`src/rtl/frame_align_pkg.sv`:
```
`default_nettype none
// ============================================================================
// Module      : frame_align_pkg
// Description : Shared types for the frame alignment controller: lane state
//               encoding, counter widths and a saturating slip increment.
// Revision    : 1.0 - initial release
// ============================================================================
package frame_align_pkg;

    // Counter widths shared by every lane
    localparam int c_slip_w   = 8;
    localparam int c_settle_w = 8;
    localparam int c_match_w  = 4;
    localparam int c_loss_w   = 4;

    // Per-lane alignment state
    typedef enum logic [1:0] {
        ST_CHECK  = 2'd0,
        ST_WAIT   = 2'd1,
        ST_LOCKED = 2'd2,
        ST_FAIL   = 2'd3
    } lane_state_t;

    typedef logic [c_slip_w-1:0]   slip_cnt_t;
    typedef logic [c_settle_w-1:0] settle_cnt_t;
    typedef logic [c_match_w-1:0]  match_cnt_t;
    typedef logic [c_loss_w-1:0]   loss_cnt_t;

    // All per-lane counters bundled so they can be cleared in one assignment
    typedef struct packed {
        slip_cnt_t   slip;
        settle_cnt_t settle;
        match_cnt_t  match;
        loss_cnt_t   loss;
    } lane_cnt_t;

    // Slip counter increment that holds at all-ones instead of wrapping
    function automatic slip_cnt_t sat_inc_slip(input slip_cnt_t v);
        return (v == '1) ? v : v + slip_cnt_t'(1);
    endfunction

endpackage
`default_nettype wire

```
`src/rtl/frame_align_lane.sv`:
```
`default_nettype none
// ============================================================================
// Module      : frame_align_lane
// Description : Single-lane word alignment. Registers the deserialised word,
//               compares it with the framing pattern and issues bitslip
//               pulses until the pattern is seen LOCK_CNT times in a row.
//               Tracks loss of lock and gives up after MAX_SLIP slips.
// Revision    : 1.0 - initial release
// ============================================================================
module frame_align_lane
    import frame_align_pkg::*;
#(
    parameter int                DATA_W     = 8,
    parameter logic [DATA_W-1:0] PATTERN    = 8'hF0,
    parameter int                SETTLE_CYC = 16,
    parameter int                LOCK_CNT   = 4,
    parameter int                LOSS_CNT   = 4,
    parameter int                MAX_SLIP   = 8
) (
    input  logic              clk_div,
    input  logic              rst_in,
    input  logic              restart,
    input  logic [DATA_W-1:0] frame_in,
    output logic              bitslip,
    output logic              locked,
    output logic              fail,
    output logic [7:0]        slip_cnt
);

    localparam settle_cnt_t c_settle_last = settle_cnt_t'(SETTLE_CYC - 1);
    localparam match_cnt_t  c_lock_cnt    = match_cnt_t'(LOCK_CNT);
    localparam loss_cnt_t   c_loss_cnt    = loss_cnt_t'(LOSS_CNT);
    localparam slip_cnt_t   c_max_slip    = slip_cnt_t'(MAX_SLIP);

    logic [DATA_W-1:0] r_data_q;
    logic              r_data_vld;
    lane_state_t       r_state;
    lane_cnt_t         r_cnt;
    logic              r_bitslip;
    logic              r_locked;
    logic              r_fail;

    lane_state_t       w_state_nxt;
    lane_cnt_t         w_cnt_nxt;
    logic              w_bitslip_nxt;
    logic              w_match;
    match_cnt_t        w_match_inc;
    loss_cnt_t         w_loss_inc;

    assign w_match     = (r_data_q == PATTERN);
    assign w_match_inc = r_cnt.match + match_cnt_t'(1);
    assign w_loss_inc  = r_cnt.loss + loss_cnt_t'(1);

    // Input word register; the valid flag keeps the post-reset zero word
    // from being judged as a mismatch
    always_ff @(posedge clk_div or posedge rst_in) begin
        if (rst_in) begin
            r_data_q   <= '0;
            r_data_vld <= 1'b0;
        end else begin
            r_data_q   <= frame_in;
            r_data_vld <= 1'b1;
        end
    end

    // Lane state and counter register
    always_ff @(posedge clk_div or posedge rst_in) begin
        if (rst_in) begin
            r_state <= ST_CHECK;
            r_cnt   <= '0;
        end else begin
            r_state <= w_state_nxt;
            r_cnt   <= w_cnt_nxt;
        end
    end

    // Next-state and counter logic; restart overrides every transition
    always_comb begin
        w_state_nxt   = r_state;
        w_cnt_nxt     = r_cnt;
        w_bitslip_nxt = 1'b0;

        case (r_state)
            ST_CHECK: begin
                if (r_data_vld) begin
                    if (w_match) begin
                        w_cnt_nxt.match = w_match_inc;
                        if (w_match_inc == c_lock_cnt) begin
                            w_state_nxt     = ST_LOCKED;
                            w_cnt_nxt.match = '0;
                            w_cnt_nxt.loss  = '0;
                        end
                    end else if (r_cnt.slip < c_max_slip) begin
                        // Misaligned: request one slip and blank the input
                        w_state_nxt      = ST_WAIT;
                        w_bitslip_nxt    = 1'b1;
                        w_cnt_nxt.slip   = sat_inc_slip(r_cnt.slip);
                        w_cnt_nxt.match  = '0;
                        w_cnt_nxt.settle = '0;
                    end else begin
                        // Slip budget exhausted without finding the pattern
                        w_state_nxt     = ST_FAIL;
                        w_cnt_nxt.match = '0;
                    end
                end
            end

            ST_WAIT: begin
                // Deserialiser output is unreliable right after a slip
                if (r_cnt.settle == c_settle_last) begin
                    w_state_nxt      = ST_CHECK;
                    w_cnt_nxt.settle = '0;
                    w_cnt_nxt.match  = '0;
                end else begin
                    w_cnt_nxt.settle = r_cnt.settle + settle_cnt_t'(1);
                end
            end

            ST_LOCKED: begin
                if (w_match) begin
                    w_cnt_nxt.loss = '0;
                end else if (w_loss_inc == c_loss_cnt) begin
                    // Lock lost: start alignment from scratch
                    w_state_nxt = ST_CHECK;
                    w_cnt_nxt   = '0;
                end else begin
                    w_cnt_nxt.loss = w_loss_inc;
                end
            end

            ST_FAIL: begin
                w_state_nxt = ST_FAIL;
            end

            default: begin
                w_state_nxt = ST_CHECK;
                w_cnt_nxt   = '0;
            end
        endcase

        if (restart) begin
            w_state_nxt   = ST_CHECK;
            w_cnt_nxt     = '0;
            w_bitslip_nxt = 1'b0;
        end
    end

    // Registered status outputs; lock and fail follow the state one cycle late
    always_ff @(posedge clk_div or posedge rst_in) begin
        if (rst_in) begin
            r_bitslip <= 1'b0;
            r_locked  <= 1'b0;
            r_fail    <= 1'b0;
        end else if (restart) begin
            r_bitslip <= 1'b0;
            r_locked  <= 1'b0;
            r_fail    <= 1'b0;
        end else begin
            r_bitslip <= w_bitslip_nxt;
            r_locked  <= (r_state == ST_LOCKED);
            r_fail    <= (r_state == ST_FAIL);
        end
    end

    assign bitslip  = r_bitslip;
    assign locked   = r_locked;
    assign fail     = r_fail;
    assign slip_cnt = r_cnt.slip;

endmodule
`default_nettype wire

```
`src/rtl/frame_align_ctrl.sv`:
```
`default_nettype none
// ============================================================================
// Module      : frame_align_ctrl
// Description : Multi-lane frame alignment controller. One independent
//               alignment lane per channel plus a registered all-lanes-locked
//               summary flag.
// Revision    : 1.0 - initial release
// ============================================================================
module frame_align_ctrl
    import frame_align_pkg::*;
#(
    parameter int                NUM_CH     = 4,
    parameter int                DATA_W     = 8,
    parameter logic [DATA_W-1:0] PATTERN    = 8'hF0,
    parameter int                SETTLE_CYC = 16,
    parameter int                LOCK_CNT   = 4,
    parameter int                LOSS_CNT   = 4,
    parameter int                MAX_SLIP   = 8
) (
    input  logic                     clk_div,
    input  logic                     rst_in,
    input  logic [NUM_CH*DATA_W-1:0] frame_in,
    input  logic                     restart,
    output logic [NUM_CH-1:0]        bitslip,
    output logic [NUM_CH-1:0]        locked,
    output logic [NUM_CH-1:0]        fail,
    output logic                     all_locked,
    output logic [NUM_CH*8-1:0]      slip_cnt
);

    logic r_all_locked;

    generate
        for (genvar g = 0; g < NUM_CH; g++) begin : g_lane
            frame_align_lane #(
                .DATA_W     (DATA_W),
                .PATTERN    (PATTERN),
                .SETTLE_CYC (SETTLE_CYC),
                .LOCK_CNT   (LOCK_CNT),
                .LOSS_CNT   (LOSS_CNT),
                .MAX_SLIP   (MAX_SLIP)
            ) u_lane (
                .clk_div  (clk_div),
                .rst_in   (rst_in),
                .restart  (restart),
                .frame_in (frame_in[g*DATA_W +: DATA_W]),
                .bitslip  (bitslip[g]),
                .locked   (locked[g]),
                .fail     (fail[g]),
                .slip_cnt (slip_cnt[g*c_slip_w +: c_slip_w])
            );
        end
    endgenerate

    // Summary flag reflects the lane lock bits of the previous cycle
    always_ff @(posedge clk_div or posedge rst_in) begin
        if (rst_in) begin
            r_all_locked <= 1'b0;
        end else if (restart) begin
            r_all_locked <= 1'b0;
        end else begin
            r_all_locked <= &locked;
        end
    end

    assign all_locked = r_all_locked;

endmodule
`default_nettype wire

```
`config.mk`:
```
export PLATFORM = asap7
export DESIGN_NAME = frame_align_ctrl
export DESIGN_NICKNAME = d
export VERILOG_FILES = /design/src/rtl/frame_align_pkg.sv /design/src/rtl/frame_align_lane.sv /design/src/rtl/frame_align_ctrl.sv
export SDC_FILE = /design/constraint.sdc
export NUM_CORES = 1
export LEC_CHECK = 0
export BUFFER_PORTS_ARGS = -buffer_cell BUFx3_ASAP7_75t_R
export CAP_MARGIN = 25
export CORE_MARGIN = 1
export CORE_UTILIZATION = 35
export CORNER = BC
export CTS_BUF_LIST = BUFx16f_ASAP7_75t_R
export DETAILED_ROUTE_END_ITERATION = 7
export GPL_TIMING_DRIVEN = 0
export PLACE_DENSITY = 0.66
export SYNTH_ARGS = -nofsm -noshare
export SYNTH_HDL_FRONTEND = slang
export SYNTH_SLANG_ARGS = --single-unit
```
`constraint.sdc`:
```
# times in ps, capacitances in fF
create_clock -name clk_div -period 720 [get_ports clk_div]
set_input_delay 144 -clock clk_div [delete_from_list [all_inputs] [get_ports clk_div]]
set_output_delay 144 -clock clk_div [all_outputs]
set_load 3 [all_outputs]
```
* Word-level counts from Yosys, hierarchy flattened
Cells that the tools add are included.
** Storage, ports and cells
- Logic and storage cells :: 296
- Bits of input ports :: 35
- Register bits :: 150
** Operators by class
- Multiplexer cells :: 133
- $lt $le $gt $ge :: 4
- Equal/unequal tests :: 72
- $add $sub $neg :: 16
- Reduce and logical (&&, ||, !) cells :: 33
** Operators by type and width (number)
- $mux W24 :: 8
- $mux W20 :: 8
- $pmux W12 S3 :: 4
- $mux W16 :: 8
- $mux W8 :: 12
- $mux W4 :: 20
- $ne A3 B2 Y1 const B :: 24
- $add A8 B1 Y8 const B :: 8
- $eq A8 B8 Y1 const B :: 8
- $mux W2 :: 32
- $pmux W8 S2 :: 4
- $reduce_and A5 Y1 :: 8
- $ne A3 B3 Y1 const B :: 12
- $add A4 B1 Y4 const B :: 8
- $eq A4 B3 Y1 const B :: 8
- $eq A8 B4 Y1 const B :: 4
- $lt A8 B4 Y1 const B :: 4
- $pmux W2 S4 :: 4
- $pmux W4 S2 :: 4
- $mux W1 :: 29
- $reduce_and A7 Y1 :: 4
- $reduce_and A6 Y1 :: 4
- $reduce_and A4 Y1 :: 5
- $eq A2 B2 Y1 const B :: 8
- other kinds (5) :: 20

* Depth between registers and ports, before layout
Gate-level depths: netlist of the first run.
- Word-level depth :: 7
- Mapped depth :: 8
- Depth with buffers taken out :: 6

* Hierarchy
From an unflattened synthesis of the first run, not the netlist that was laid out.
** Unflattened totals
- Cells, all modules :: 853
- Area, all modules :: 121.685 sq um
** By module, submodules not included
- frame_align_lane (g_lane[1].u_lane ...) :: instances 3, cells each 212, area each 30.283 sq um, seq. area each 14.405 sq um
- frame_align_lane (g_lane[0].u_lane) :: instances 1, cells each 211, area each 29.976 sq um, seq. area each 14.405 sq um
- frame_align_ctrl :: instances 1, cells each 6, area each 0.860 sq um, seq. area each 0.379 sq um

* Least setup slack after synthesis of the first run
No wires, ideal clock.
- Path type :: input -> register
- Start point :: input port restart
- End point :: register g_lane[2].u_lane.r_cnt, in the netlist g_lane[2].u_lane.slip_cnt[5]
- Arrival :: 292.0 ps
- Path slack :: 412.6 ps
- Cell stages on the path :: 8
- Setup time :: 15.4 ps
- Cells stage by stage :: BUFx6f > INVx5 > BUFx3 > AND3x1 > AO221x1 > BUFx2 > NOR2x1 > AOI21x1
** Between the ends
- Longest elaborated chain between the ends :: 2
- Elaborated cells between the ends (all ways) :: 9
** RTL lines
- start: declaration :: RTL line frame_align_ctrl.sv:23 : input logic restart,
- $ne A3 B3 Y1 (no source line), or another cell as far along
- $reduce_and A7 Y1 (no source line)
- end signal: assignment :: RTL line frame_align_lane.sv:73 : r_cnt <= w_cnt_nxt;
- end: declaration :: RTL line frame_align_lane.sv:38 : lane_cnt_t r_cnt;
Parallel ways exist; a longest one is shown, timed or not.
A chain may end at the register's enable or synchronous reset.

* Final worst setup path of the first run
- Start point :: register g_lane[3].u_lane.r_cnt, in the netlist g_lane[3].u_lane.slip_cnt[0]
- End point :: output port slip_cnt[24]
** RTL lines
- start: declaration :: RTL line frame_align_lane.sv:38
- start signal: assignment :: RTL line frame_align_lane.sv:73
- end: declaration :: RTL line frame_align_ctrl.sv:28 : output logic [NUM_CH*8-1:0] slip_cnt
No word-level cell between the ends.

==> metrics, run 1 <==
M2 global-route usage=14.5%; CTS-repair resized insts=0; drt initial violations=197; NetSw=333 uW; path class of the lowest-slack min-delay path=reg -> reg; Die Y=20.3 um; Routability Congestion=0.545; count of synthesis-stage warnings from yosys=1; total wirelength of the detailed-routed design=2080 um; static leakage power=0.0717 uW; CP Launch Type=flip-flop; area grow syn2layout=21.3%; number of clock sinks=150; Worst path top cell family by delay=flip-flops; kind of critical path=reg -> out; buffer depth of the longest clock path=2; setup TNS=0 ps; root buffer cell=BUFx16f_ASAP7_75t_R; power per standard cell area=6720 nW/um^2; Inserted Clock Buffers=17; Bufs and invs on worst path=3; number of buffers added for setup after CTS=0; switch share=35.1%; hold_buf cts=0; sequential-to-total area share from yosys stat=48.8%; M3 GRT Util=13.2%; crit path time final=303 ps; Initial Util=35.4%; endpoint class of the critical path=output port; post-synth cell types=43; routed length on M3=1060 um; Post-synth ARST share=100%; per-cell routed wire length=1.68 um; fraction of layout instances using a drive strength above 1=25.9%; vias in the first global route=7626; Detail Route M4 WL=133 um; most heavily used metal layer in global routing=M2; cells after synthesis=842; Final HPWL DP=1540 um; number of H-tree levels=4; Critical Path Slowest Stage Cell=DFFASRHQNx1_ASAP7_75t_R; antenna fix cells=0; maximum number of pins on one net before global-route repair=49; overall track demand over capacity in global routing=6.46%; overall via count from detail_route=8061; dominant cell by count in the synthesized netlist=INVx1_ASAP7_75t_R; Worst VDD drop=2950 uV; crit-path max cell delay=53 ps; Core Area=329 sq um; leftover overflow at the end of global routing=0; NumNets Final=1127; Residual DRC=0; main flop type after synthesis=DFFASRHQNx1_ASAP7_75t_R; most common library cells after synthesis=INVx1_ASAP7_75t_R (152), DFFASRHQNx1_ASAP7_75t_R (150), AO21x1_ASAP7_75t_R (70); mean cell area of the mapped netlist=0.138 sq um; Flop pwr share=29.9%; die extent in x=20.3 um; Pre-antenna DRT Iters=4; Layout Skew=12.6 ps; Final ANT Viol Nets=0; Cell Chain, Critical Path=INVx1 -> BUFx2 -> BUFx3; period utilization=42.1%; crit path setup slack, layout=417 ps; TritonCTS clock tree=done; clock insertion delay at the later pin of the skew report=56 ps; post-placement setup slack=389 ps; RSZ-0062 raised after global routing=no; cell-internal power=616 uW; clock slew at the register clock pins of the worst setup and hold paths=10 ps; Max Slew Vio Count=0; register bit total from synthesis=150; Fmax=3.30 GHz; part of the power in the clock network=39.1%; combined area of all synthesized cells=117 sq um; cell taking the most area after synthesis=DFFASRHQNx1_ASAP7_75t_R; slew of the pin with the lowest slew margin=76.4 ps; worst slew margin relative to its limit=76.1%; routed vias/inst=6.51; # port buffers=78; number of endpoints failing setup at the final stage=0; result of the run=complete, no violations; WP data arrival=159 ps; number of cell rows=67; top cells by area, synth=DFFASRHQNx1_ASAP7_75t_R (49%), INVx1_ASAP7_75t_R (5.7%), AO21x1_ASAP7_75t_R (5.3%); highest fanout seen on the critical path=6; die area=410 sq um; portion of synthesized cell area occupied by the leading cell type=48.8%; number of violations of the max-capacitance limit=0; number of top-level pins=80; M2 wire length=831 um; Gate power share=31.0%; first-pass GRT wire length=3490 um; FILL cells=1630; required time worst endpoint=576 ps; M4 usage in global routing=2.01%; final hold violations=0
[state kept, by name, indices dropped and copies added, names as in the netlist]
signal,flops
g_lane.u_lane.slip_cnt,32
g_lane.u_lane.r_state,8
all_locked,1
g_lane.u_lane.r_data_q,32
g_lane.u_lane.locked,4
g_lane.u_lane.r_data_vld,1
g_lane.u_lane.r_cnt,64
g_lane.u_lane.fail,4
g_lane.u_lane.bitslip,4
[cells by family after synthesis]
group / count (synthesis) / share of synthesized area, %
DFF: 150 / 48.8
AOI/OAI and AO/OA: 186 / 17.6
xor gates and xnor gates: 4 / 0.550
and+or+nand+nor: 281 / 22.8
other: 1 / 0.0375
buffers and inverters: 220 / 10.3
[cells in the final DEF, fill, tap and decap left out, types with 5 or more instances in the layout]
| cell | synthesis | final |
|---|---|---|
| AO22x1_ASAP7_75t_R | 6 | 6 |
| AND5x1_ASAP7_75t_R | 8 | 8 |
| OR2x2_ASAP7_75t_R | 20 | 20 |
| DFFASRHQNx1_ASAP7_75t_R | 150 | 150 |
| INVx1_ASAP7_75t_R | 152 | 151 |
| OA21x2_ASAP7_75t_R | 26 | 26 |
| BUFx3_ASAP7_75t_R | 5 | 83 |
| AND2x2_ASAP7_75t_R | 36 | 36 |
| OR5x1_ASAP7_75t_R | 7 | 7 |
| BUFx2_ASAP7_75t_R | 58 | 58 |
| OR3x1_ASAP7_75t_R | 37 | 37 |
| AOI21x1_ASAP7_75t_R | 16 | 16 |
| AO32x1_ASAP7_75t_R | 15 | 15 |
| INVx2_ASAP7_75t_R | 0 | 5 |
| TIEHIx1_ASAP7_75t_R | 1 | 151 |
| OA211x2_ASAP7_75t_R | 5 | 5 |
| OAI21x1_ASAP7_75t_R | 18 | 18 |
| NAND2x1_ASAP7_75t_R | 19 | 19 |
| AND4x1_ASAP7_75t_R | 23 | 23 |
| AND3x1_ASAP7_75t_R | 41 | 41 |
| AO221x1_ASAP7_75t_R | 16 | 16 |
| NOR2x1_ASAP7_75t_R | 52 | 52 |
| AO21x1_ASAP7_75t_R | 70 | 70 |
| OR4x1_ASAP7_75t_R | 24 | 24 |
| BUFx16f_ASAP7_75t_R | 0 | 20 |
[metal layers]
layer,share of wire (%),vias to the layer above
M4,6.4,65
M1,-,3167
M5,2.6,0
M2,40,4500
M3,51,329
M7,0,-
M6,0,0
[worst register-to-register path: cells and delay by family (launching register included)]
kind,cells,stage delay (ps)
AO/OA/AOI/OAI,3,64
buffers and inverters,2,34
flip-flops,1,48
AND/OR/NAND/NOR,2,73
[path summary, 6_finish.rpt]
check	slack [ps]	cells after the start	startpoint	to
setup / recovery	417	3	g_lane[3].u_lane.slip_cnt[0]	slip_cnt[24]
hold / removal	42	1	g_lane[2].u_lane.r_cnt[15]	g_lane[2].u_lane.r_cnt[15]
setup reg to reg	481	7	g_lane[3].u_lane.r_cnt[2]	g_lane[3].u_lane.slip_cnt[3]
hold reg to reg	42	1	g_lane[2].u_lane.r_cnt[15]	g_lane[2].u_lane.r_cnt[15]
max in group asynchronous	524	4	rst_in	g_lane[3].u_lane.r_cnt[6]
min in group asynchronous	107	2	rst_in	g_lane[2].u_lane.bitslip
[stage by stage]
stage                     utilization, %  cells  cell area, sq um  hold slack [ps]  total power (uW)
after floorplan                        -    992               123             40.1               533
after global placement              40.7   1204               134             41.3               580
after detailed placement            41.0   1207               135             41.7               583
after CTS                           43.0   1238               141             41.9               956
after global routing                43.0   1238               141             44.5               982
final                               43.0   1238               141             41.6               950
[layout make-up]
| class | instances | area (sq um) | area share [%] |
|---|---|---|---|
| buffer | 67 | 5.25 | 3.71 |
| clock buffer | 17 | 5.45 | 3.86 |
| clock inverter | 14 | 1.08 | 0.763 |
| inverter | 153 | 6.78 | 4.79 |
| multi-input combinational | 471 | 47.7 | 33.7 |
| sequential | 150 | 56.9 | 40.2 |
| tap | 134 | 3.91 | 2.76 |
| tie | 151 | 6.60 | 4.67 |
| timing repair buffer | 81 | 7.79 | 5.51 |
[power by group through the flow]
stage / registers [uW] / clock network [uW] / logic (uW)
finish: 284 / 371 / 294
floorplan: 286 / 0 / 247
global placement: 290 / 0 / 290
detailed placement: 289 / 0 / 294
CTS: 285 / 376 / 295
global route: 287 / 387 / 309
Power figures use the tool's default switching activity.
==> run 2, diff against run 1 <==
PLACE_DENSITY = 0.67   (was 0.66)
clock period = 270 ps   (was 720 ps; I/O delays follow)
==> metrics, run 2 (same netlist as run 1, synthesis figures left out) <==
Final ANT Viol Nets=0 (unchanged); overall via count from detail_route=8256 (+2.4%); Fmax=4.27 GHz; Critical Path Source=g_lane[3].u_lane.r_cnt[2]; setup TNS=0 ps (unchanged); result of the run=complete, no violations; number of flip-flops in the largest register=64 (unchanged); required time worst endpoint=301 ps (-275 ps); WP data arrival=266 ps (+107 ps); Residual DRC=0 (unchanged); Pre-antenna DRT Iters=4 (unchanged); NumNets Final=1140 (+1.2%); CP Launch Type=flip-flop; fraction of layout instances using a drive strength above 1=26.8% (+0.86 points); # port buffers=78 (unchanged); Core Area=329 sq um (unchanged); slew of the pin with the lowest slew margin=103 ps (+26.7 ps); drt initial violations=241 (+22%); endpoint class of the critical path=flip-flop; Layout Skew=6.39 ps (-6.22 ps); Worst VDD drop=8050 uV (+170%); number of H-tree levels=4 (unchanged); Die Y=20.3 um (unchanged); per-cell routed wire length=1.64 um (-2.5%); number of cell rows=67 (unchanged); CTS-repair resized insts=0 (unchanged); overall power of the completed layout=2530 uW (+170%); die extent in x=20.3 um (unchanged); area grow syn2layout=21.9%; number of clock sinks=150 (unchanged); kind of critical path=reg -> reg; maximum number of pins on one net before global-route repair=62 (+27%); most frequent cells in the layout=INVx1_ASAP7_75t_R (151), TIEHIx1_ASAP7_75t_R (151), DFFASRHQNx1_ASAP7_75t_R (150); hold path startpoint=frame_in[6]; antenna fix cells=0 (unchanged); TritonCTS clock tree=done; FILL cells=1587 (-2.6%); vias in the first global route=7616 (-0.13%); number of buffers added for setup after CTS=0 (unchanged); largest reg by FF count=g_lane.u_lane.r_cnt; first-pass GRT wire length=3420 um (-2.1%); number of endpoints failing setup at the final stage=0 (unchanged); total wirelength of the detailed-routed design=2050 um (-1.5%); period utilization=86.8%; clock insertion delay at the later pin of the skew report=49 ps (-6 ps); highest fanout seen on the critical path=10 (+4); worst slew margin relative to its limit=67.8% (-8.3 points); number of violations of the max-capacitance limit=0 (unchanged); crit path time final=234 ps; Final HPWL DP=1500 um (-2.8%); number of top-level pins=80 (unchanged); static leakage power=0.0720 uW (+0.35%); routed vias/inst=6.60 (+1.4%); Routability Congestion=0.544 (-0.22%); RSZ-0062 raised after global routing=no; Inserted Clock Buffers=17 (unchanged); die area=410 sq um (unchanged); root buffer cell=BUFx16f_ASAP7_75t_R; overall track demand over capacity in global routing=6.24% (-0.22 points); hold_buf cts=5 (+5); leftover overflow at the end of global routing=0 (unchanged); final hold violations=0 (unchanged); launching point of the worst reg2reg path=g_lane[3].u_lane.r_cnt[2]; buffer depth of the longest clock path=2 (unchanged); clock slew at the register clock pins of the worst setup and hold paths=11 ps (about the same); path class of the lowest-slack min-delay path=in -> reg; Initial Util=35.4% (unchanged); power per standard cell area=17800 nW/um^2 (+170%); Max Slew Vio Count=0 (unchanged)
## run 2: changes by cell type in the layout (fill, tap and decap cells not counted), sizes merged
| cell | delta |
|---|---|
| BUF | +13 |
## run 2: per-layer routing
layer	GRT usage [%]	vias to the layer above	routed length (um)
M1	-	3193	-
M2	14.0	4668	800
M3	12.8	333	1070
M4	1.85	62	130
M5	1.76	0	55
M6	0	0	0
M7	0	-	0
## run 2: layout make-up
| type | instances | area [sq um] | share of cell area, % |
|---|---|---|---|
| flip-flops and latches | 150 | 56.9 | 40.0 |
| multi-input cells | 471 | 47.7 | 33.6 |
| repair buffers | 94 | 8.49 | 5.97 |
| inverters | 153 | 6.78 | 4.77 |
| tie cells | 151 | 6.60 | 4.65 |
| clock buffers | 17 | 5.45 | 3.84 |
| plain buffers | 67 | 5.25 | 3.69 |
| well taps | 134 | 3.91 | 2.75 |
| clock inverters | 14 | 1.05 | 0.739 |
## run 2: worst max-delay path, stage by stage, from the launching register on
cell	delay (ps)
DFFASRHQNx1_ASAP7_75t_R	48
INVx1_ASAP7_75t_R	13
OR5x1_ASAP7_75t_R	34
AO21x1_ASAP7_75t_R	26
AO22x2_ASAP7_75t_R	27
BUFx3_ASAP7_75t_R	21
OR5x1_ASAP7_75t_R	36
AOI21x1_ASAP7_75t_R	10
## run 2: stage by stage
| step | area (sq um) | setup WS, ps | hold WS (ps) | std cells | util, % |
|---|---|---|---|---|---|
| detailed placement | 135 | 29.6 | 41.9 | 1206 | 40.9 |
| global route | 142 | 28.5 | 0.150 | 1251 | 43.2 |
| global placement | 134 | 23.9 | 41.7 | 1204 | 40.7 |
| finish | 142 | 35.7 | 2.97 | 1251 | 43.2 |
| floorplan | 123 | 52.6 | 40.1 | 992 | - |
| CTS | 141 | 38.5 | 0.770 | 1242 | 43.0 |
## run 2: worst paths after layout
kind / end / slack (ps) / cells past startpoint
setup / recovery: g_lane[3].u_lane.slip_cnt[3] / 36 / 7
hold / removal: g_lane[0].u_lane.r_data_q[6] / 3 / 1
setup reg to reg: g_lane[3].u_lane.slip_cnt[3] / 36 / 7
hold reg to reg: g_lane[2].u_lane.r_cnt[15] / 42 / 1
max in group asynchronous: g_lane[1].u_lane.r_cnt[7] / 172 / 3
min in group asynchronous: g_lane[3].u_lane.r_data_q[7] / 17 / 2
## run 2: where the power goes
group | switching, uW | internal, uW | leakage (uW)
clock network | 384 | 599 | 0.00626
logic | 409 | 378 | 0.0499
registers | 94.1 | 666 | 0.0158
total | 887 | 1640 | 0.0720
==> run 3, diff against run 2 <==
CORE_ASPECT_RATIO = 1.5   (was not set)
REMOVE_ABC_BUFFERS = 1   (was not set)
==> metrics, run 3 (same netlist as run 1, synthesis figures left out) <==
result of the run=complete, no violations; kind of critical path=reg -> reg; NetSw=880 uW (-0.73%); final hold violations=0 (unchanged); Max Slew Vio Count=0 (unchanged); part of the power in the clock network=39.9% (+1.1 points); critical register-to-register path endpoint=g_lane[3].u_lane.r_cnt[6]; routed length on M3=1130 um (+5.6%); Fmax=4.18 GHz (-2.0%); cell-internal power=1590 uW (-3.0%); drt initial violations=202 (-16%); Flop pwr share=31.4% (+1.3 points); number of endpoints failing setup at the final stage=0 (unchanged); Die Y=24.4 um (+20%); path class of the lowest-slack min-delay path=in -> reg; Worst VDD drop=6850 uV (-15%); Residual DRC=0 (unchanged); Layout Skew=6.45 ps (+0.0620 ps); Detail Route M4 WL=130 um (unchanged); most frequent cells in the layout=INVx1_ASAP7_75t_R (152), TIEHIx1_ASAP7_75t_R (151), DFFASRHQNx1_ASAP7_75t_R (150); crit path time final=239 ps (+4.75 ps); CP Launch Type=flip-flop; period utilization=88.5% (+1.8 points); highest fanout seen on the critical path=17 (+7); number of top-level pins=80 (unchanged); maximum number of pins on one net before global-route repair=46 (-26%); highest layer used for signal routing=M5; Critical Path Source=g_lane[3].u_lane.r_state[0]; die extent in x=16.9 um (-17%); launching point of the worst reg2reg path=g_lane[3].u_lane.r_state[0]; NumNets Final=1077 (-5.5%); root buffer cell=BUFx16f_ASAP7_75t_R; fraction of layout instances using a drive strength above 1=22.4% (-4.4 points); TritonCTS clock tree=done; static leakage power=0.0678 uW (-5.8%); first-pass GRT wire length=3440 um (+0.76%); Routability Congestion=0.527 (-3.2%); required time worst endpoint=311 ps (+10 ps); setup TNS=0 ps (unchanged); routed vias/inst=6.41 (-2.9%); die area=412 sq um (+0.37%); switch share=35.6% (+0.52 points); R2R cell count=5 (-2); Gate power share=28.7% (-2.4 points); number of flip-flops in the largest register=64 (unchanged); Worst setup endpoint=g_lane[3].u_lane.r_cnt[6]; number of buffers added for setup after CTS=0 (unchanged); number of H-tree levels=4 (unchanged); leftover overflow at the end of global routing=0 (unchanged); area grow syn2layout=18.6%; total wirelength of the detailed-routed design=2070 um (+0.93%); overall via count from detail_route=7813 (-5.4%); buffer depth of the longest clock path=2 (unchanged); overall track demand over capacity in global routing=6.37% (+0.13 points); clock slew at the register clock pins of the worst setup and hold paths=10 ps (about the same); Core Area=329 sq um (-0.13%); antenna fix cells=0 (unchanged); Pre-antenna DRT Iters=4 (unchanged); endpoint class of the critical path=flip-flop; worst reg-to-reg setup slack=31 ps (-5 ps); Initial Util=35.5% (+0.046 points); number of violations of the max-capacitance limit=0 (unchanged); number of cell rows=82 (+22%); Final ANT Viol Nets=0 (unchanged); worst slack on hold paths=3.39 ps (+0.422 ps); Final HPWL DP=1540 um (+3.0%); largest reg by FF count=g_lane.u_lane.r_cnt; slew of the pin with the lowest slew margin=76.4 ps (-26.7 ps); power per standard cell area=17900 nW/um^2 (+0.49%); most common cell after layout, fill and taps aside=INVx1_ASAP7_75t_R; clock insertion delay at the later pin of the skew report=50 ps (about the same); Inserted Clock Buffers=17 (unchanged); worst slew margin relative to its limit=76.1% (+8.3 points); # port buffers=79 (+1.3%); RSZ-0062 raised after global routing=no; per-cell routed wire length=1.70 um (+3.6%); number of clock sinks=150 (unchanged); WP data arrival=280 ps (+15 ps); vias in the first global route=7481 (-1.8%); M2 wire length=740 um (-7.5%)
-- run 3: changes by cell type in the layout (fill, tap and decap cells not counted), sizes merged --
cell  before  now
INV      167  168
BUF      178  115
-- run 3: through the flow --
step	utilization [%]	cells	total power [uW]	area [sq um]	setup WS, ps
after global placement	39.4	1168	1480	130	-151
after detailed placement	39.7	1171	1490	131	-3.61
final	42.1	1219	2470	138	30.9
after CTS	42.0	1218	2490	138	32.9
after floorplan	-	925	1350	118	-64.9
after global routing	42.1	1219	2560	138	22.5
-- run 3: metal layers --
layer	global-route usage (%)	vias to the layer above
M1	-	3068
M2	12.7	4415
M3	13.8	265
M4	2.10	65
M5	2.40	0
M6	0	0
M7	0	-
-- run 3: final cells by class --
class | instances | area (sq um)
Clock inverter | 15 | 1.09
Sequential cell | 150 | 56.9
Clock buffer | 17 | 5.45
Inverter | 153 | 6.78
Multi-Input combinational cell | 471 | 47.7
Tie cell | 151 | 6.60
Tap cell | 164 | 4.78
Timing Repair Buffer | 98 | 9.04
Fill cell | 1618 | 190
-- run 3: how the worst min path moves through the flow --
| stage | start | end | slack (ps) | cells past startpoint |
|---|---|---|---|---|
| 2_1_floorplan | g_lane[2].u_lane.r_cnt[15] | g_lane[2].u_lane.r_cnt[15] | 40 | 1 |
| 3_3_place_gp | g_lane[3].u_lane.slip_cnt[7] | g_lane[3].u_lane.slip_cnt[7] | 42 | 1 |
| 3_5_place_dp | g_lane[0].u_lane.slip_cnt[7] | g_lane[0].u_lane.slip_cnt[7] | 43 | 1 |
| 4_1_cts | frame_in[9] | g_lane[1].u_lane.r_data_q[1] | 0.07 | 1 |
| 5_1_grt | frame_in[19] | g_lane[2].u_lane.r_data_q[3] | 0.02 | 1 |
| 6_report | frame_in[21] | g_lane[2].u_lane.r_data_q[5] | 3 | 1 |
-- run 3: critical path, stage by stage, from the launching register on --
cell and delay, ps:
DFFASRHQNx1_ASAP7_75t_R 59, NOR2x1_ASAP7_75t_R 41, OA211x2_ASAP7_75t_R 60, AO211x2_ASAP7_75t_R 27, AO21x1_ASAP7_75t_R 19, AO32x1_ASAP7_75t_R 22
-- run 3: what timing repair did --
action	CTS	global route
hold buffers	15	1
endpoints found under the hold margin	15	1
gates resized for setup	0	0
-- run 3: power by group through the flow --
| stage | Clock, uW | Sequential (uW) | Combinational, uW |
|---|---|---|---|
| after floorplan | 0 | 774 | 580 |
| after global placement | 0 | 789 | 693 |
| after detailed placement | 0 | 786 | 704 |
| after CTS | 1000 | 776 | 711 |
| after global routing | 1030 | 783 | 744 |
| final | 988 | 776 | 711 |
